File: src/rtl/chime_indicator_arbiter.sv
// chime_indicator_arbiter
// Shares the single front-panel chime LED between alarm, hourly chime and
// timer-expiry requesters. Each source has one pending slot holding a blink
// count. Jobs are served one at a time by fixed priority alarm > chime > timer.
// Each blink is one ON cycle followed by one OFF cycle. Every job is followed
// by GAP_CYCLES dark cycles.
// Optional feature macro: ALARM_PREEMPT_EN. When it is defined, a pending alarm
// interrupts a chime or timer job, and the interrupted source is re-queued
// with its remaining blink count.
module chime_indicator_arbiter #(
    parameter int TIMER_BLINKS = 3,
    parameter int GAP_CYCLES   = 2
) (
    input  logic       CP,
    input  logic       CR,
    input  logic       alarm_req,
    input  logic [5:0] alarm_len,
    input  logic       chime_req,
    input  logic [4:0] chime_hour,
    input  logic       timer_req,
    input  logic       mute,
    output logic       chime_led,
    output logic       busy,
    output logic [1:0] grant,
    output logic [2:0] pend
);

    typedef enum logic [1:0] {S_IDLE, S_ON, S_OFF, S_GAP} state_t;

    localparam logic [5:0] TIMER_LEN = 6'(TIMER_BLINKS);
    localparam logic [2:0] GAP_LAST  = 3'(GAP_CYCLES - 1);

    state_t     state_q;
    logic [5:0] cnt_q;
    logic [2:0] gap_q;
    logic       led_q;
    logic       busy_q;
    logic [1:0] grant_q;
    logic [2:0] pend_q, pend_d;
    logic [5:0] alen_q, alen_d;
    logic [5:0] clen_q, clen_d;
    logic [5:0] tlen_q, tlen_d;

    logic [2:0] req_set;
    logic [5:0] chime_n;
    logic       can_grant;
    logic [2:0] pick_vec;
    logic [1:0] pick_code;
    logic [5:0] pick_len;
`ifdef ALARM_PREEMPT_EN
    logic       preempt;
    logic [5:0] remain;
`endif

    // Arbitration: choose the highest-priority pending source and its stored length
    always_comb begin
        pick_vec  = 3'b000;
        pick_code = 2'd0;
        pick_len  = 6'd0;
        if (pend_q[0]) begin
            pick_vec  = 3'b001;
            pick_code = 2'd1;
            pick_len  = alen_q;
        end else if (pend_q[1]) begin
            pick_vec  = 3'b010;
            pick_code = 2'd2;
            pick_len  = clen_q;
        end else if (pend_q[2]) begin
            pick_vec  = 3'b100;
            pick_code = 2'd3;
            pick_len  = tlen_q;
        end
        can_grant = (state_q == S_IDLE) && !mute && (pend_q != 3'b000);
    end

`ifdef ALARM_PREEMPT_EN
    // Preemption: a pending alarm cuts a chime/timer job short during its blink phase
    always_comb begin
        preempt = !mute && ((state_q == S_ON) || (state_q == S_OFF)) &&
                  (grant_q != 2'd1) && pend_q[0];
        // In ON the current blink is abandoned; in OFF it has already been shown
        remain  = (state_q == S_ON) ? cnt_q : (cnt_q - 6'd1);
    end
`endif

    // Pending slots: clear on grant, re-queue on preemption, then new requests win; mute clears all
    always_comb begin
        req_set = {timer_req, chime_req, alarm_req && (alarm_len != 6'd0)};
        chime_n = (chime_hour == 5'd0) ? 6'd24 : {1'b0, chime_hour};
        pend_d  = pend_q;
        alen_d  = alen_q;
        clen_d  = clen_q;
        tlen_d  = tlen_q;
        if (can_grant) begin
            pend_d = pend_d & ~pick_vec;
        end
`ifdef ALARM_PREEMPT_EN
        if (preempt && (remain != 6'd0)) begin
            if (grant_q == 2'd2) begin
                pend_d[1] = 1'b1;
                clen_d    = remain;
            end else if (grant_q == 2'd3) begin
                pend_d[2] = 1'b1;
                tlen_d    = remain;
            end
        end
`endif
        if (req_set[0]) begin
            pend_d[0] = 1'b1;
            alen_d    = alarm_len;
        end
        if (req_set[1]) begin
            pend_d[1] = 1'b1;
            clen_d    = chime_n;
        end
        if (req_set[2]) begin
            pend_d[2] = 1'b1;
            tlen_d    = TIMER_LEN;
        end
        if (mute) begin
            pend_d = 3'b000;
        end
    end

    // Job FSM with registered LED/busy/grant, plus the pending-slot registers
    always_ff @(posedge CP) begin
        if (CR) begin
            state_q <= S_IDLE;
            cnt_q   <= 6'd0;
            gap_q   <= 3'd0;
            led_q   <= 1'b0;
            busy_q  <= 1'b0;
            grant_q <= 2'd0;
            pend_q  <= 3'b000;
            alen_q  <= 6'd0;
            clen_q  <= 6'd0;
            tlen_q  <= 6'd0;
        end else begin
            pend_q <= pend_d;
            alen_q <= alen_d;
            clen_q <= clen_d;
            tlen_q <= tlen_d;
            if (mute && (state_q != S_IDLE)) begin
                state_q <= S_IDLE;
                cnt_q   <= 6'd0;
                gap_q   <= 3'd0;
                led_q   <= 1'b0;
                busy_q  <= 1'b0;
                grant_q <= 2'd0;
            end else begin
                case (state_q)
                    S_IDLE: begin
                        if (can_grant) begin
                            state_q <= S_ON;
                            cnt_q   <= pick_len;
                            led_q   <= 1'b1;
                            busy_q  <= 1'b1;
                            grant_q <= pick_code;
                        end
                    end
                    S_ON: begin
`ifdef ALARM_PREEMPT_EN
                        if (preempt) begin
                            state_q <= S_GAP;
                            gap_q   <= 3'd0;
                            led_q   <= 1'b0;
                        end else begin
                            state_q <= S_OFF;
                            led_q   <= 1'b0;
                        end
`else
                        state_q <= S_OFF;
                        led_q   <= 1'b0;
`endif
                    end
                    S_OFF: begin
`ifdef ALARM_PREEMPT_EN
                        if (preempt) begin
                            state_q <= S_GAP;
                            gap_q   <= 3'd0;
                            led_q   <= 1'b0;
                        end else if (cnt_q == 6'd1) begin
                            state_q <= S_GAP;
                            cnt_q   <= 6'd0;
                            gap_q   <= 3'd0;
                            led_q   <= 1'b0;
                        end else begin
                            state_q <= S_ON;
                            cnt_q   <= cnt_q - 6'd1;
                            led_q   <= 1'b1;
                        end
`else
                        if (cnt_q == 6'd1) begin
                            state_q <= S_GAP;
                            cnt_q   <= 6'd0;
                            gap_q   <= 3'd0;
                            led_q   <= 1'b0;
                        end else begin
                            state_q <= S_ON;
                            cnt_q   <= cnt_q - 6'd1;
                            led_q   <= 1'b1;
                        end
`endif
                    end
                    S_GAP: begin
                        if (gap_q == GAP_LAST) begin
                            state_q <= S_IDLE;
                            gap_q   <= 3'd0;
                            busy_q  <= 1'b0;
                            grant_q <= 2'd0;
                        end else begin
                            gap_q <= gap_q + 3'd1;
                        end
                    end
                    default: begin
                        state_q <= S_IDLE;
                        led_q   <= 1'b0;
                        busy_q  <= 1'b0;
                        grant_q <= 2'd0;
                    end
                endcase
            end
        end
    end

    assign chime_led = led_q;
    assign busy      = busy_q;
    assign grant     = grant_q;
    assign pend      = pend_q;

endmodule

File: config.mk
export PLATFORM = asap7
export DESIGN_NAME = chime_indicator_arbiter
export DESIGN_NICKNAME = d
export VERILOG_FILES = /design/src/rtl/chime_indicator_arbiter.sv
export SDC_FILE = /design/constraint.sdc
export NUM_CORES = 1
export LEC_CHECK = 0
export BUFFER_PORTS_ARGS = -buffer_cell BUFx2_ASAP7_75t_R
export CAP_MARGIN = 10
export CORE_MARGIN = 2.5
export CORE_UTILIZATION = 40
export CORNER = WC
export CTS_CLUSTER_DIAMETER = 15
export DETAILED_ROUTE_END_ITERATION = 8
export PLACE_DENSITY = 0.7
export SYNTH_ARGS = -nofsm -noshare
export SYNTH_HDL_FRONTEND = slang
export SYNTH_SLANG_ARGS = --single-unit
File: constraint.sdc
# times in ps, capacitances in fF
create_clock -name CP -period 365 [get_ports CP]
set_input_delay 109.5 -clock CP [delete_from_list [all_inputs] [get_ports CP]]
set_output_delay 109.5 -clock CP [all_outputs]
set_load 0.5 [all_outputs]
File: asap7_excerpts/config.mk
# Excerpt of asap7/config.mk
# The design's config.mk overrides what is set with ?=.
export DONT_USE_CELLS          = *x1p*_ASAP7* *xp*_ASAP7*
export DONT_USE_CELLS          += SDF* ICG*
export IO_PLACER_H             ?= M4
export IO_PLACER_V             ?= M5
export PLACE_DENSITY ?= 0.60
export MIN_ROUTING_LAYER       ?= M2
export MIN_CLK_ROUTING_LAYER   ?= M4
export MAX_ROUTING_LAYER       ?= M7
File: asap7_excerpts/tech.lef
# Excerpt of asap7/lef/asap7_tech_1x_201209.lef
LAYER M2
  TYPE ROUTING ;
  DIRECTION HORIZONTAL ;
  WIDTH 0.018 ;
  PITCH 0.045 0.036 ;
END M2
LAYER M3
  TYPE ROUTING ;
  DIRECTION VERTICAL ;
  PITCH 0.036 ;
  WIDTH 0.018 ;
END M3
LAYER M4
  TYPE ROUTING ;
  DIRECTION HORIZONTAL ;
  PITCH 0.048 ;
  WIDTH 0.024 ;
END M4
LAYER M5
  TYPE ROUTING ;
  DIRECTION VERTICAL ;
  PITCH 0.048 ;
  WIDTH 0.024 ;
END M5
LAYER M6
  TYPE ROUTING ;
  DIRECTION HORIZONTAL ;
  PITCH 0.064 ;
  WIDTH 0.032 ;
END M6
LAYER M7
  TYPE ROUTING ;
  DIRECTION VERTICAL ;
  PITCH 0.064 ;
  WIDTH 0.032 ;
  TYPE ROUTING ;
  DIRECTION VERTICAL ;
END M7
# Excerpt of asap7/lef/asap7sc7p5t_28_R_1x_220121a.lef
SITE asap7sc7p5t
  CLASS CORE ;
  SIZE 0.054 BY 0.270 ;
END asap7sc7p5t
File: asap7_excerpts/setRC.tcl
# Excerpt of asap7/setRC.tcl
# Resistance in kohm and capacitance in fF, per um of wire. Final timing uses extracted values instead.
set_layer_rc -layer M2 -resistance 4.62311E-02 -capacitance 1.84542E-01
set_layer_rc -layer M3 -resistance 3.63251E-02 -capacitance 1.53955E-01
set_layer_rc -layer M4 -resistance 2.03083E-02 -capacitance 1.89434E-01
set_layer_rc -layer M5 -resistance 1.93005E-02 -capacitance 1.71593E-01
set_layer_rc -layer M6 -resistance 1.18619E-02 -capacitance 1.76146E-01
set_layer_rc -layer M7 -resistance 1.25311E-02 -capacitance 1.47030E-01
set_wire_rc -signal -resistance 3.23151E-02 -capacitance 1.73323E-01
set_wire_rc -clock -resistance 5.13971E-02 -capacitance 1.44549E-01
File: asap7_excerpts/cells.lib
/* Parts of the Liberty data used for synthesis and timing (excerpt, values as in the source).
   Cells: for some kinds of gate, the type with the most instances after synthesis (run 1). Some
   cells of the worst setup path after layout (run 1) are included. Some of that path's arcs have
   their delay table, in full. Of an arc's conditions, only those that set its delay on the path are
   kept. Units and nominal conditions, the same in each file, are given once. Other cells,
   attributes and tables are omitted. */
/* asap7/lib/NLDM/asap7sc7p5t_AO_RVT_SS_nldm_211120.lib.gz */
library (asap7sc7p5t_AO_RVT_SS_nldm_211120) {
  delay_model : table_lookup;
  capacitive_load_unit (1,ff);
  leakage_power_unit : "1pW";
  time_unit : "1ps";
  voltage_unit : "1V";
  nom_temperature : 100;
  nom_voltage : 0.63;
  operating_conditions (PVT_0P63V_100C) {
    process : 1;
    temperature : 100;
    voltage : 0.63;
  }
  lu_table_template (delay_template_7x7_x1) {
    variable_1 : input_net_transition;
    variable_2 : total_output_net_capacitance;
  }
  cell (AO21x1_ASAP7_75t_R) {
    area : 0.08748;
    pin (Y) {
      direction : output;
      function : "(A1 * A2) + (B)";
      timing () {
        related_pin : "B";
        timing_sense : positive_unate;
        timing_type : combinational;
        when : "(!A1 * A2)";
        cell_rise (delay_template_7x7_x1) {
          index_1 ("5, 10, 20, 40, 80, 160, 320");
          index_2 ("0.72, 1.44, 2.88, 5.76, 11.52, 23.04, 46.08");
          values ( \
            "19.6543, 24.6058, 34.0038, 52.509, 89.3497, 162.938, 310.063", \
            "21.4816, 26.4092, 35.837, 54.3619, 91.2158, 164.803, 311.894", \
            "25.0036, 29.9268, 39.3891, 57.9067, 94.7838, 168.369, 315.478", \
            "30.6768, 35.6699, 45.143, 63.7159, 100.612, 174.238, 321.329", \
            "38.6171, 43.681, 53.1996, 71.8767, 108.809, 182.415, 329.525", \
            "49.503, 54.7643, 64.3441, 82.9674, 120.145, 193.583, 340.705", \
            "64.017, 69.8778, 79.7196, 98.3889, 135.352, 209.259, 356.42" \
          );
        }
      }
    }
    pin (A1) {
      direction : input;
      capacitance : 0.514506;
    }
    pin (A2) {
      direction : input;
      capacitance : 0.528252;
    }
    pin (B) {
      direction : input;
      capacitance : 0.529141;
    }
  }
}
/* asap7/lib/NLDM/asap7sc7p5t_INVBUF_RVT_SS_nldm_220122.lib.gz */
library (asap7sc7p5t_INVBUF_RVT_SS_nldm_211120) {
  lu_table_template (delay_template_7x7_x1) {
    variable_1 : input_net_transition;
    variable_2 : total_output_net_capacitance;
  }
  cell (BUFx2_ASAP7_75t_R) {
    area : 0.0729;
    pin (Y) {
      direction : output;
      function : "A";
      timing () {
        related_pin : "A";
        timing_sense : positive_unate;
        timing_type : combinational;
        cell_fall (delay_template_7x7_x1) {
          index_1 ("5, 10, 20, 40, 80, 160, 320");
          index_2 ("1.44, 2.88, 5.76, 11.52, 23.04, 46.08, 92.16");
          values ( \
            "27.6902, 32.3373, 40.2369, 54.6986, 82.7959, 138.678, 250.223", \
            "29.3422, 33.9744, 41.8852, 56.3616, 84.4575, 140.361, 251.908", \
            "32.9584, 37.607, 45.5072, 60.0092, 88.1342, 144.035, 255.588", \
            "39.9892, 44.6455, 52.5143, 66.8659, 94.9252, 150.788, 262.339", \
            "51.0861, 56.051, 64.2226, 78.8034, 106.827, 162.144, 273.686", \
            "65.5947, 71.0918, 79.6918, 94.6481, 122.853, 178.479, 288.892", \
            "84.2326, 90.3932, 99.7744, 115.247, 143.56, 199.475, 310.949" \
          );
        }
      }
    }
    pin (A) {
      direction : input;
      capacitance : 0.5065;
    }
  }
  cell (INVx1_ASAP7_75t_R) {
    area : 0.04374;
    leakage_power () {
      value : 707.158;
    }
    pin (Y) {
      direction : output;
      function : "!A";
    }
    pin (A) {
      direction : input;
      capacitance : 0.578766;
    }
  }
}
/* asap7/lib/NLDM/asap7sc7p5t_OA_RVT_SS_nldm_211120.lib.gz */
library (asap7sc7p5t_OA_RVT_SS_nldm_211120) {
  cell (OA211x2_ASAP7_75t_R) {
    area : 0.11664;
    leakage_power () {
      value : 2244.72;
    }
    pin (Y) {
      direction : output;
      function : "(A1 * B * C) + (A2 * B * C)";
    }
    pin (A1) {
      direction : input;
      capacitance : 0.452518;
    }
    pin (A2) {
      direction : input;
      capacitance : 0.481403;
    }
    pin (B) {
      direction : input;
      capacitance : 0.364942;
    }
    pin (C) {
      direction : input;
      capacitance : 0.375156;
    }
  }
}
/* asap7/lib/NLDM/asap7sc7p5t_SEQ_RVT_SS_nldm_220123.lib */
library (asap7sc7p5t_SEQ_RVT_SS_nldm_220123) {
  cell (DFFHQNx1_ASAP7_75t_R) {
    area : 0.2916;
    leakage_power () {
      value : 3148.24;
    }
    pin (QN) {
      direction : output;
      function : "IQN";
    }
    pin (CLK) {
      direction : input;
      capacitance : 0.446638;
    }
    pin (D) {
      direction : input;
      capacitance : 0.524726;
    }
    ff (IQN,IQNN) {
      clocked_on : "CLK";
      next_state : "!D";
    }
  }
}
Yosys cells after proc, flatten, opt, wreduce, memory -nomap -nowiden

Cells that the tools add are included.

Register bits: 31
Bits in latches: 0
Memory bits (writable): 0
ROM bits: 0
Bits of input ports: 17
Logic and storage cells: 79
Memories kept: 0

$add $sub $neg: 2
Multipliers: 0
Divide/modulo/power cells: 0
Magnitude comparators: 0
Equal/unequal tests: 8
Shift operators: 0
Multiplexer cells: 31
Bitwise operators: 2
Reduce and logical (&&, ||, !) cells: 24

Operators with widths:

| cell                                                                   | count |
|---|---|
| 6-bit two-way mux                                                      | 4 |
| 3-bit two-way mux                                                      | 6 |
| 2-bit two-way mux                                                      | 8 |
| 2-bit nonzero test                                                     | 7 |
| 6-bit case mux with 2 select lines                                     | 1 |
| 2-bit case mux with 4 select lines                                     | 1 |
| 2-bit AND reduction                                                    | 4 |
| 6-bit by 1-bit equality test with 1-bit output (second input constant) | 1 |
| 1-bit two-way mux                                                      | 6 |
| 2-bit inequality test (second input constant)                          | 3 |
| 3-bit case mux with 2 select lines                                     | 1 |
| 3-bit nonzero test                                                     | 2 |
| 6-bit nonzero test                                                     | 1 |
| 6-bit by 1-bit subtractor with 6-bit output (second input constant)    | 1 |
| 5-bit zero test                                                        | 1 |
| 5-bit two-way mux                                                      | 1 |
| 2-bit equality test (second input constant)                            | 2 |
| 1-bit logical AND                                                      | 4 |
| 2-bit case mux with 2 select lines                                     | 1 |
| 2-bit OR reduction                                                     | 2 |
| 3-bit by 1-bit adder with 3-bit output (second input constant)         | 1 |
| 3-bit AND                                                              | 1 |
| 3-bit by 1-bit equality test with 1-bit output (second input constant) | 1 |
| 3-bit inverter                                                         | 1 |
| 6 further kinds                                                        | 6 |

Longest topological paths before layout

Gate-level depths: netlist (run 1).

Word-level depth: 7
Depth in mapped cells: 7

Least setup slack after synthesis (run 1)

Ideal clock, no wire load.

Kind: in2reg
From: input port alarm_len[5]
To: register alen_q[5]
Setup time: 7.9 ps
Arrival time: 378.0 ps
Slack: -20.9 ps
Stages: 7
Cell sequence: OR4x1 -> OR3x1 -> NAND2x2 -> BUFx6f -> NAND2x1 -> OA211x2 -> BUFx6f

Word-level cells in the longest chain between the ends: 2

RTL lines:

| element                | RTL line | RTL |
|---|---|---|
| start: declaration     | 17       | `input logic [5:0] alarm_len,` |
| 6-bit nonzero test     | 88       | `req_set = {timer_req, chime_req, alarm_req && (alarm_len != 6'd0)};` |
| 1-bit logical AND      | 88       |  |
| end signal: assignment | 140      | `alen_q <= alen_d;` |
| end: declaration       | 40       | `logic [5:0] alen_q, alen_d;` |

Several ways; a longest one is shown, not always the timed one.
A chain may end at the register's enable or synchronous reset.

Worst setup path in the final report (run 1)

From: register pend_q[0], in the netlist pend[0]
To: register cnt_q[0]

Word-level cells in the longest chain between the ends: 4
Elaborated cells on any way between the ends: 7
Those cells by class: eq/ne (1); mux (3); reduce/logical (3)

RTL lines:

| element                                | RTL line | RTL |
|---|---|---|
| start: declaration                     | 39       | `logic [2:0] pend_q, pend_d;` |
| start signal: assignment               | 139      | `pend_q <= pend_d;` |
| 3-bit nonzero test                     | 73       | `can_grant = (state_q == S_IDLE) && !mute && (pend_q != 3'b000);` |
| 1-bit logical AND                      | 73       |  |
| 2-bit inequality test (no source line) | -        |  |
| 2-bit AND reduction (no source line)   | -        |  |
| end signal: assignment                 | 155      | `cnt_q <= pick_len;` |
| end signal: assignment                 | 200      | `cnt_q <= cnt_q - 6'd1;` |
| end: declaration                       | 34       | `logic [5:0] cnt_q;` |

Several ways; a longest one is shown, not always the timed one. The select of a mux whose other input is x is not followed.

Cells and area after synthesis (run 1), for the excerpt's cell types

Cells by type:

| library cell     | count | total area (sq um) |
|---|---|---|
| DFFHQNx1         | 30    | 8.748 |
| INVx1            | 22    | 0.962 |
| OA211x2          | 17    | 1.983 |
| BUFx2            | 12    | 0.875 |
| AO21x1           | 10    | 0.875 |
| other types (24) | 98    | 10.191 |
| all cells        | 189   | 23.634 |

Slew, load and delay along the final worst setup path (run 1)

With extracted wires. A load is pins plus wire; the timer also models wire resistance, so a delay can differ from the table's value at that load.

Kind: reg2reg
Launch clock arrival: 72.4 ps

Arc by arc:

| library cell | timing arc | transitions | input wire delay (ps) | slew at the input (ps) | load (fF) | arc delay (ps) | arrival at the output (ps) |
|---|---|---|---|---|---|---|---|
| DFFHQNx1     | CLK->QN    | rise->fall  | 0.0                   | 40.8                   | 1.97      | 94.4           | 166.8 |
| BUFx2        | A->Y       | fall->fall  | 0.1                   | 46.5                   | 1.97      | 43.4           | 210.4 |
| AND3x1       | A->Y       | fall->fall  | 0.2                   | 18.5                   | 2.97      | 36.5           | 247.0 |
| OAI21x1      | A2->Y      | fall->rise  | 0.4                   | 36.2                   | 3.14      | 38.4           | 285.9 |
| AND3x1       | C->Y       | rise->rise  | 0.2                   | 59.9                   | 1.97      | 54.0           | 340.1 |
| OA211x2      | B->Y       | rise->rise  | 0.2                   | 38.3                   | 0.58      | 43.8           | 384.1 |
| AO21x1       | B->Y       | rise->rise  | 0.0                   | 17.3                   | 0.56      | 23.0           | 407.1 |

Arrival time: 407.1 ps
Required time: 419.7 ps
Slack: 12.6 ps

==> results of run 1 <==
## sequential cells by signal, summed over array words and instances, names as in the netlist
signal	flops
busy	1
cnt_q	6
pend	3
tlen_q	1
chime_led	1
alen_q	6
gap_q	3
state_q	2
grant	2
clen_q	5
## power groups by stage
stage | Combinational [mW] | Sequential (mW) | Clock [mW]
after floorplan | 0.0287 | 0.0879 | 0
after global placement | 0.0329 | 0.0881 | 0
after detailed placement | 0.0332 | 0.0880 | 0
after CTS | 0.0334 | 0.0849 | 0.0396
after global routing | 0.0360 | 0.0852 | 0.0425
final | 0.0339 | 0.0849 | 0.0391
## area by class of cell
class	instances	area (sq um)
Timing Repair Buffer	41	3.08
Multi-Input combinational cell	116	12.1
Sequential cell	30	8.75
Inverter	23	1.02
Fill cell	305	28.5
Tap cell	54	1.57
Clock buffer	7	0.510
## synthesized netlist by cell type, types with 2 or more instances
cell type	n	area share, %
AND2x2_ASAP7_75t_R	4	1.5
OA211x2_ASAP7_75t_R	17	8.4
INVx1_ASAP7_75t_R	22	4.1
AND3x1_ASAP7_75t_R	8	3.0
BUFx3_ASAP7_75t_R	3	1.1
AO21x1_ASAP7_75t_R	10	3.7
OA21x2_ASAP7_75t_R	16	6.9
BUFx2_ASAP7_75t_R	12	3.7
DFFHQNx1_ASAP7_75t_R	30	37
BUFx6f_ASAP7_75t_R	4	2.5
AOI21x1_ASAP7_75t_R	7	3.5
OAI22x1_ASAP7_75t_R	2	1.2
NOR2x1_ASAP7_75t_R	8	3.0
OR4x1_ASAP7_75t_R	4	1.7
AND4x1_ASAP7_75t_R	3	1.3
OAI21x1_ASAP7_75t_R	3	1.5
OR3x1_ASAP7_75t_R	7	2.6
NAND2x1_ASAP7_75t_R	16	5.9
AOI211x1_ASAP7_75t_R	2	1.5
OR2x2_ASAP7_75t_R	2	0.74
## stage by stage
step                      util, %  hold slack (ps)  setup WS (ps)  TNS, ps
final                        48.7             64.0           12.6        0
after detailed placement     47.0             86.8          -23.8     -146
after global placement       47.0             86.9          -17.7     -110
after CTS                    48.0             61.2           5.79        0
after floorplan                 -             82.7          -19.8    -86.7
after global routing         48.7             58.7         -0.527   -0.735
## critical path, delay by kind of cell (launching register included)
kind            cells  cell delay, ps
compound gates      3             105
simple gates        2              90
flops               1              94
buf+inv             1              43
## logic make-up after synthesis
group	count (synthesis)	synth area share (%)
AOI/OAI and AO/OA	61	29.2
xor gates and xnor gates	1	0.679
and+or+nand+nor	54	21.0
buffers and inverters	43	12.1
DFF	30	37.0
## worst paths after layout
kind | endpoint | slack [ps] | cells after the start | startpoint
max | cnt_q[0] | 13 | 6 | pend[0]
min | clen_q[3] | 64 | 2 | CR
max reg2reg | cnt_q[0] | 13 | 6 | pend[0]
min reg2reg | clen_q[3] | 88 | 1 | clen_q[3]
## layer usage
layer  share of wire, %  track usage (%)  vias up
M7                    0                0        -
M4                  9.2             2.03       18
M5                  3.1            0.972        0
M1                    -                -      697
M6                    0                0        0
M2                   41             6.96      881
M3                   46             6.02       65
## timing repair
action                                  in CTS  in global routing
hold buffers                                 0                  0
resized for setup                            0                  2
setup buffers                                1                  4
endpoints found under the setup margin       1                  4
==> flow_summary.rst, run 1 <==
.. list-table::
   :header-rows: 1

   * - Metric
     - Value
   * - Startpoint types
     - flop
   * - Worst skew pair latency
     - 73 ps
   * - Final Total Pwr
     - roughly 160 uW
   * - CTS tree
     - built
   * - Number of antenna cells inserted
     - 0
   * - Clock group share of total power
     - 24.8%
   * - Arr. time, crit path
     - 407 ps
   * - Flip-flop and latch count after synthesis
     - 30
   * - # IOs
     - 24
   * - Number of max-slew violations in the final report
     - 0
   * - Most used DFF post-synth
     - DFFHQNx1_ASAP7_75t_R
   * - Growth of design area from synthesis to finish
     - 14.3%
   * - Leakage component of the power
     - 325 nW
   * - Number of max-capacitance violations reported
     - 0
   * - Type of the tightest min-delay check
     - input pin to flop
   * - Longest individual stage delay on the worst path
     - 94 ps
   * - Via count
     - between 1500 and 2000
   * - Gp weighted congestion
     - around 0.55
   * - Total Die Area
     - 161 sq um
   * - Async SR Flop Fraction
     - 0%
   * - Vertical extent of the die
     - ~13 um
   * - Maximum clock rate
     - 2840 MHz
   * - Crit-path most repeated cell
     - AND3x1_ASAP7_75t_R
   * - Status
     - completed
   * - Number of vias per cell
     - 6.13
   * - Reg power frac
     - 53.8%
   * - Count of placed standard cells in the final layout, fillers left out
     - 271
   * - Port bufs
     - 23
   * - Count of nets after finishing
     - 234
   * - Number of rows in the core area
     - 27
   * - Remaining design rule violation count
     - 0
   * - Detailed-routing wirelength on M2
     - 174 um
   * - Starting utilization of the core area
     - 42.6%
   * - Class of the most critical setup path
     - flop to flop
   * - Length of routed M4 wiring
     - 39 um
   * - Power density over cell area
     - 5840 nW/um^2
   * - Sequential fraction of the synthesis area
     - between 30% and 40%
   * - Ratio of cells with drive above 1 in the final layout
     - 41.9%
   * - Number of nets still failing antenna checks after routing
     - 0
   * - Mean instance size in the synthesized netlist
     - 0.125 sq um
   * - Count of yosys warnings during synthesis
     - 1
   * - Final critical path time including I/O delays and setup
     - 352 ps
   * - Switching part of the total
     - ~28%
   * - Number of detailed-routing iterations run before antenna repair
     - 4
   * - Post-synth net total
     - 206
   * - Maximum clock skew at final layout
     - about 5.3 ps
   * - Crit-path slowest cell
     - DFFHQNx1_ASAP7_75t_R
   * - Detail-routed net length per standard cell
     - 1.57 um
   * - Register clock-pin slew on the reported worst setup and hold paths
     - 41 ps
   * - Cell count after synthesis
     - 189
   * - Via count of the first global-routing pass
     - 1546
   * - Max Fanout on Critical Path
     - 3
   * - Cell Area, Synth
     - 23.6 sq um
   * - Actual slew at the worst max-slew pin
     - 120 ps
   * - Max VDD drop
     - 1.20 mV
   * - H-tree Lvls
     - 2
   * - Buffer depth of the longest clock path
     - 2
   * - Relative slew margins
     - 62.5%
   * - Total internal power
     - around 110 uW
   * - Power spent charging and discharging nets
     - 43.5 uW
   * - Cell-by-cell listing of the critical path
     - BUFx2 -> AND3x1 -> OAI21x1 -> AND3x1 -> OA211x2 -> AO21x1
   * - Most used cells in the layout excluding fill and tap cells
     - BUFx2_ASAP7_75t_R, DFFHQNx1_ASAP7_75t_R, INVx1_ASAP7_75t_R
   * - WP data required
     - 420 ps
   * - Residual overflow from global routing
     - 0
   * - Total global routing track utilization
     - between 3 and 4%
   * - Cell chosen for the clock root
     - BUFx2_ASAP7_75t_R
   * - TritonCTS sink count
     - 30
   * - Maximum number of pins on one net before global-route repair
     - 14
   * - Die width
     - 12.7 um
   * - DRT iter0 DRCs
     - 49
   * - M3 wire length
     - 197 um
   * - Final critical-path share of the clock period
     - 96.6%
   * - Share of total power in combinational logic
     - between 20% and 30%
   * - Number of hold-slack violations in the final timing report
     - 0
   * - Core ar.
     - roughly 56 sq um
   * - Placed inst area
     - ~26 sq um
   * - Critical Path End Type
     - flop
   * - Number of buffers added by the clock tree synthesis step
     - 5
   * - Finished Cell Area
     - between 20 and 30 sq um
   * - Overall routed net length
     - around 430 um
   * - Dpl hpwl
     - 340 um
   * - First-pass GRT wire length
     - 702 um
   * - Distinct cell type count of the synthesized netlist
     - 29
   * - Final setup viols
     - 0
   * - DP Cell Count
     - 259
   * - Most common library cell in the layout ignoring fill and taps
     - BUFx2_ASAP7_75t_R
Note: power is estimated with default switching activity, not from simulation.
==> run 2, diff against run 1 <==
--- a/config.mk
+++ b/config.mk
@@ -12,6 +12,7 @@
 export CORNER = WC
 export CTS_CLUSTER_DIAMETER = 15
 export DETAILED_ROUTE_END_ITERATION = 8
+export GPL_TIMING_DRIVEN = 0
 export PLACE_DENSITY = 0.7
 export SYNTH_ARGS = -nofsm -noshare
 export SYNTH_HDL_FRONTEND = slang
==> flow_summary.rst, run 2 (synthesis results as in run 1) <==
.. list-table::
   :header-rows: 1

   * - Metric
     - Value
   * - Hold Startpoint
     - CR
   * - Number of vias per cell
     - 5.90 (-3.7%)
   * - Register clock-pin slew on the reported worst setup and hold paths
     - 45 ps (+4 ps)
   * - Total global routing track utilization
     - 3.31% (+0.034 points)
   * - Overall routed net length
     - 427 um (+0.47%)
   * - Final critical path time including I/O delays and setup
     - 358 ps (+5.30 ps)
   * - Number of nets still failing antenna checks after routing
     - 0 (unchanged)
   * - Relative slew margins
     - 69.9% (+7.4 points)
   * - Max VDD drop
     - 1.22 mV (+1.2%)
   * - Unrepaired setup endpoints after global routing
     - true
   * - Die width
     - 12.7 um (unchanged)
   * - Total Die Area
     - 161 sq um (unchanged)
   * - Cell chosen for the clock root
     - BUFx2_ASAP7_75t_R
   * - DP Cell Count
     - 264 (+1.9%)
   * - Most common library cell in the layout ignoring fill and taps
     - BUFx2_ASAP7_75t_R
   * - Number of max-slew violations in the final report
     - 0 (unchanged)
   * - Type of the tightest min-delay check
     - input pin to flop
   * - Startpoint types
     - flop
   * - Final core occ
     - 50.9% (+2.2 points)
   * - Count of placed standard cells in the final layout, fillers left out
     - 280 (+3.3%)
   * - Dpl hpwl
     - 337 um (-1.0%)
   * - Power density over cell area
     - 6040 nW/um^2 (+3.4%)
   * - Number of max-capacitance violations reported
     - 0 (unchanged)
   * - Setup slack at placement
     - -55.0 ps (-31.2 ps)
   * - Number of detailed-routing iterations run before antenna repair
     - 3 (-1)
   * - Final Total Pwr
     - 171 uW (+8.1%)
   * - WP data required
     - 422 ps (+2 ps)
   * - Residual overflow from global routing
     - 0 (unchanged)
   * - Maximum clock skew at final layout
     - 6.13 ps (+0.787 ps)
   * - Starting utilization of the core area
     - 42.6% (unchanged)
   * - Top flop regs
     - alen_q: 6 flops, cnt_q: 6 flops, clen_q: 5 flops
   * - TritonCTS sink count
     - 30 (unchanged)
   * - First-pass GRT wire length
     - 711 um (+1.3%)
   * - Number of instances on the worst hold path
     - 2 (unchanged)
   * - Growth of design area from synthesis to finish
     - 19.6%
   * - Final critical-path share of the clock period
     - 98.0% (+1.5 points)
   * - Number of buffers added by the clock tree synthesis step
     - 5 (unchanged)
   * - Max Fanout on Critical Path
     - 5 (+2)
   * - Count of nets after finishing
     - 242 (+3.4%)
   * - Total of fill cells in the finished design
     - 291 (-4.6%)
   * - Via count
     - 1653 (-0.48%)
   * - Leakage component of the power
     - 358 nW (+10%)
   * - CTS tree
     - built
   * - Number of antenna cells inserted
     - 0 (unchanged)
   * - DRT iter0 DRCs
     - 68 (+39%)
   * - Maximum number of pins on one net before global-route repair
     - 11 (-3)
   * - Cell depth of the worst flop-to-flop path
     - 7 (+1)
   * - Remaining design rule violation count
     - 0 (unchanged)
   * - Status
     - completed
   * - Ratio of cells with drive above 1 in the final layout
     - 45.1% (+3.2 points)
   * - FF-to-FF End
     - cnt_q[2]
   * - Core ar.
     - 55.5 sq um (unchanged)
   * - Most used cells in the layout excluding fill and tap cells
     - BUFx2_ASAP7_75t_R, DFFHQNx1_ASAP7_75t_R, INVx1_ASAP7_75t_R
   * - Final setup viols
     - 0 (unchanged)
   * - Buffer depth of the longest clock path
     - 2 (unchanged)
   * - Arr. time, crit path
     - 414 ps (+7 ps)
   * - Number of rows in the core area
     - 27 (unchanged)
   * - Number of hold-slack violations in the final timing report
     - 0 (unchanged)
   * - Maximum clock rate
     - 2800 MHz (-1.5%)
   * - Post-route setup slack
     - 7.28 ps (-5.30 ps)
   * - Actual slew at the worst max-slew pin
     - 96.3 ps (-23.7 ps)
   * - Hold Crit Endpoint
     - clen_q[4]
   * - Detail-routed net length per standard cell
     - 1.53 um (-2.8%)
   * - Critical R2R Launch
     - pend[1]
   * - H-tree Lvls
     - 2 (unchanged)
   * - Port bufs
     - 21 (-8.7%)
   * - Worst skew pair latency
     - 75 ps (+2 ps)
   * - R2r setup slk
     - 7 ps (-5 ps)
   * - Class of the most critical setup path
     - flop to flop
   * - Gp weighted congestion
     - 0.521 (-4.7%)
   * - # IOs
     - 24 (unchanged)
   * - Vertical extent of the die
     - 12.7 um (unchanged)
   * - Via count of the first global-routing pass
     - 1512 (-2.2%)
   * - Critical Path End Type
     - flop
## run 2: worst max path at each step
| stage | start | end | slack [ps] | cells after the start |
|---|---|---|---|---|
| 6_report | pend[1] | cnt_q[2] | 7 | 7 |
| 5_1_grt | pend[1] | cnt_q[2] | -8 | 7 |
| 4_1_cts | pend[0] | pend[0] | 3 | 3 |
| 3_5_place_dp | alarm_len[5] | alen_q[5] | -55 | 8 |
| 3_3_place_gp | alarm_len[5] | alen_q[4] | -55 | 8 |
| 2_1_floorplan | alarm_len[5] | alen_q[5] | -20 | 7 |
## run 2: critical path, cell delays in order, from the launching register on
cell	delay [ps]
DFFHQNx1_ASAP7_75t_R	81
BUFx3_ASAP7_75t_R	38
BUFx3_ASAP7_75t_R	34
OR3x1_ASAP7_75t_R	45
OA211x2_ASAP7_75t_R	58
AOI21x1_ASAP7_75t_R	19
AO32x1_ASAP7_75t_R	38
BUFx2_ASAP7_75t_R	27
## run 2: per-layer routing
metal  vias up  share of wire, %  wire, um  GRT usage, %
M3          51                45       194          6.00
M4          18               8.4        36          2.15
M6           0                 0         0             0
M2         870                43       184          7.01
M7           -                 0         0             0
M5           0               2.6        11          1.02
M1         714                 -         -             -
## run 2: where the power goes
part | total (mW) | internal (mW) | switching [mW] | leakage [nW]
Combinational | 0.0368 | 0.0198 | 0.0167 | 266
Sequential | 0.0853 | 0.0818 | 0.00344 | 81.4
Clock | 0.0487 | 0.0225 | 0.0262 | 10.4
Total | 0.171 | 0.124 | 0.0463 | 358
## run 2: cell type report
| type | instances | area (sq um) | area share [%] |
|---|---|---|---|
| multi-input cells | 116 | 12.1 | 42.8 |
| inverters | 23 | 1.09 | 3.87 |
| well taps | 54 | 1.57 | 5.57 |
| flip-flops and latches | 30 | 8.75 | 31.0 |
| repair buffers | 29 | 2.13 | 7.53 |
| plain buffers | 20 | 1.91 | 6.76 |
| clock buffers | 8 | 0.714 | 2.53 |
## run 2: timing repair
item	in CTS	in global routing
pin swaps	1	1
hold buffers	0	0
setup buffers	6	2
setup endpoints to repair	6	7
gates resized for setup	4	3
## run 2: metrics by stage
stage	hold WS (ps)	area, sq um	setup TNS [ps]
3_3_place_gp	87.2	26.8	-317
5_1_grt	53.5	28.3	-16.0
6_report	60.9	28.3	0
3_5_place_dp	86.8	26.8	-317
4_1_cts	57.0	28.1	0
2_1_floorplan	82.7	23.7	-86.7
==> run 3, diff against run 2 <==
--- a/config.mk
+++ b/config.mk
@@ -8,12 +8,12 @@
 export BUFFER_PORTS_ARGS = -buffer_cell BUFx2_ASAP7_75t_R
 export CAP_MARGIN = 10
 export CORE_MARGIN = 2.5
-export CORE_UTILIZATION = 40
+export CORE_UTILIZATION = 52
 export CORNER = WC
 export CTS_CLUSTER_DIAMETER = 15
 export DETAILED_ROUTE_END_ITERATION = 8
 export GPL_TIMING_DRIVEN = 0
-export PLACE_DENSITY = 0.7
+export PLACE_DENSITY = 0.84
 export SYNTH_ARGS = -nofsm -noshare
 export SYNTH_HDL_FRONTEND = slang
 export SYNTH_SLANG_ARGS = --single-unit
==> flow_summary.rst, run 3 (synthesis results as in run 1) <==
.. list-table::
   :header-rows: 1

   * - Metric
     - Value
   * - CTS tree
     - built
   * - Die width
     - 11.7 um (-7.4%)
   * - Gp weighted congestion
     - 0.502 (-3.6%)
   * - Remaining design rule violation count
     - 0 (unchanged)
   * - Power density over cell area
     - 6160 nW/um^2 (+1.9%)
   * - Startpoint types
     - flop
   * - Setup slack at placement
     - -55.8 ps (-0.775 ps)
   * - Residual overflow from global routing
     - 0 (unchanged)
   * - Cell depth of the worst flop-to-flop path
     - 7 (unchanged)
   * - Power spent charging and discharging nets
     - 46.1 uW (-0.41%)
   * - Count of nets after finishing
     - 244 (+0.83%)
   * - Overall routed net length
     - 419 um (-1.9%)
   * - Number of buffers added by the clock tree synthesis step
     - 5 (unchanged)
   * - Maximum clock rate
     - 2800 MHz (+0.11%)
   * - Post-route setup slack
     - 7.68 ps (+0.402 ps)
   * - Final setup viols
     - 0 (unchanged)
   * - Hold buffer count at cts
     - 0 (unchanged)
   * - Critical path origin
     - pend[1]
   * - Dpl hpwl
     - 332 um (-1.3%)
   * - Critical Path End Type
     - flop
   * - Total internal power
     - 128 uW (+2.9%)
   * - Unrepaired setup endpoints after global routing
     - true
   * - Reg power frac
     - 49.0% (-1.0 points)
   * - Most common library cell in the layout ignoring fill and taps
     - BUFx2_ASAP7_75t_R
   * - Ratio of cells with drive above 1 in the final layout
     - 45.6% (+0.48 points)
   * - Number of detailed-routing iterations run before antenna repair
     - 3 (unchanged)
   * - Number of max-slew violations in the final report
     - 0 (unchanged)
   * - Clock group share of total power
     - 29.7% (+1.2 points)
   * - Port bufs
     - 21 (unchanged)
   * - Top flop regs
     - alen_q: 6 flops, cnt_q: 6 flops, clen_q: 5 flops
   * - Number of rows in the core area
     - 24 (-11%)
   * - Vertical extent of the die
     - 11.7 um (-7.4%)
   * - Via count
     - 1711 (+3.5%)
   * - Maximum number of pins on one net before global-route repair
     - 11 (unchanged)
   * - Global routing M2 resource utilization
     - 7.53% (+0.52 points)
   * - # IOs
     - 24 (unchanged)
   * - Number of hold-slack violations in the final timing report
     - 0 (unchanged)
   * - Total Die Area
     - 138 sq um (-14%)
   * - Arr. time, crit path
     - 413 ps (-2 ps)
   * - Leakage component of the power
     - 363 nW (+1.4%)
   * - Total of fill cells in the finished design
     - 231 (-21%)
   * - Status
     - completed
   * - R2r setup slk
     - 8 ps (about the same)
   * - Max Fanout on Critical Path
     - 5 (unchanged)
   * - Global-route M3 utilization
     - 7.30% (+1.3 points)
   * - Number of antenna cells inserted
     - 0 (unchanged)
   * - DP Cell Count
     - 258 (-2.3%)
   * - Growth of design area from synthesis to finish
     - 19.7%
   * - Class of the most critical setup path
     - flop to flop
   * - Final critical path time including I/O delays and setup
     - 357 ps (-0.402 ps)
   * - Global-route layer with the greatest usage
     - M2
   * - Type of the tightest min-delay check
     - input pin to flop
   * - Max VDD drop
     - 1.69 mV (+39%)
   * - Starting utilization of the core area
     - 54.5% (+12 points)
   * - Buffer depth of the longest clock path
     - 2 (unchanged)
   * - Critical path capture point
     - cnt_q[2]
   * - TritonCTS sink count
     - 30 (unchanged)
   * - Detail-routed net length per standard cell
     - 1.52 um (-0.45%)
   * - Relative slew margins
     - 69.7% (-0.24 points)
   * - Number of nets still failing antenna checks after routing
     - 0 (unchanged)
   * - Number of vias per cell
     - 6.20 (+5.0%)
   * - Final setup TNS
     - 0 ps (unchanged)
   * - Cell chosen for the clock root
     - BUFx2_ASAP7_75t_R
   * - H-tree Lvls
     - 2 (unchanged)
   * - Final Total Pwr
     - 174 uW (+2.0%)
   * - Maximum clock skew at final layout
     - 7.33 ps (+1.20 ps)
   * - Final critical-path share of the clock period
     - 97.9% (-0.11 points)
   * - WP data required
     - 420 ps (about the same)
   * - Count of placed standard cells in the final layout, fillers left out
     - 276 (-1.4%)
   * - FF-to-FF End
     - cnt_q[2]
   * - Most used cells in the layout excluding fill and tap cells
     - BUFx2_ASAP7_75t_R, DFFHQNx1_ASAP7_75t_R, INVx1_ASAP7_75t_R
   * - Share of total power in combinational logic
     - 21.3% (-0.2 points)
   * - Via count of the first global-routing pass
     - 1541 (+1.9%)
   * - Grt M4 use
     - 2.53% (+0.38 points)
   * - Core ar.
     - 43.4 sq um (-22%)
   * - Switching part of the total
     - 26.5% (-0.64 points)
   * - Critical R2R Launch
     - pend[1]
   * - DRT iter0 DRCs
     - 42 (-38%)
   * - Actual slew at the worst max-slew pin
     - 97.1 ps (+0.782 ps)
   * - Total global routing track utilization
     - 3.80% (+0.49 points)
   * - Number of max-capacitance violations reported
     - 0 (unchanged)
   * - Worst skew pair latency
     - 75 ps (about the same)
   * - First-pass GRT wire length
     - 681 um (-4.2%)
   * - Register clock-pin slew on the reported worst setup and hold paths
     - 45 ps (about the same)
   * - Final core occ
     - 65.2% (+14 points)
==> run 3: changes by cell type in the layout (fill, tap and decap cells not counted), sizes merged <==
cell,delta
BUF,+2
==> run 3: cell type report <==
cell class / instances / area, sq um / area share, %
Multi-Input combinational cell: 116 / 12.1 / 42.8
Clock buffer: 8 / 0.758 / 2.68
Sequential cell: 30 / 8.75 / 30.9
Buffer: 20 / 1.91 / 6.75
Tap cell: 48 / 1.40 / 4.95
Timing Repair Buffer: 31 / 2.27 / 8.04
Inverter: 23 / 1.09 / 3.87
==> run 3: power by group through the flow <==
stage               Combinational [mW]  Sequential (mW)  Clock (mW)
CTS                             0.0362           0.0854      0.0518
detailed placement              0.0350           0.0885           0
finish                          0.0372           0.0853      0.0517
global placement                0.0347           0.0884           0
floorplan                       0.0287           0.0879           0
global route                    0.0391           0.0856      0.0551
==> run 3: stage by stage <==
| step | cell area (sq um) | hold WS [ps] |
|---|---|---|
| 2_1_floorplan | 23.7 | 82.7 |
| 5_1_grt | 28.3 | 54.3 |
| 6_report | 28.3 | 61.5 |
| 3_5_place_dp | 26.6 | 88.9 |
| 3_3_place_gp | 26.6 | 86.9 |
| 4_1_cts | 27.8 | 60.2 |
==> run 3: how the worst min path moves through the flow <==
stage | startpoint | endpoint | slack [ps] | cells after the start
finish | CR | clen_q[4] | 62 | 2
global route | CR | clen_q[4] | 54 | 2
CTS | CR | clen_q[4] | 60 | 2
floorplan | clen_q[3] | clen_q[3] | 83 | 1
detailed placement | clen_q[4] | clen_q[4] | 89 | 1
global placement | clen_q[3] | clen_q[3] | 87 | 1
==> run 3: critical path, cell delays in order (launching register included) <==
cell and delay, ps:
DFFHQNx1_ASAP7_75t_R 81, BUFx3_ASAP7_75t_R 37, BUFx3_ASAP7_75t_R 33, OR3x1_ASAP7_75t_R 45
OA211x2_ASAP7_75t_R 59, AOI21x1_ASAP7_75t_R 19, AO32x1_ASAP7_75t_R 37, BUFx2_ASAP7_75t_R 27
==> run 3: what timing repair did <==
action	CTS	global route
gates resized for setup	5	3
pin swaps	1	2
setup endpoints to repair	6	6
setup buffers	4	6
==> run 3: metal layers <==
layer  up-vias  share of wire (%)  routed length (um)
M1         718                  -                   -
M2         906                 38                 159
M3          72                 47                 197
M4          15                 11                  46
M5           0                3.6                  15
M6           0                  0                   0
M7           -                  0                   0
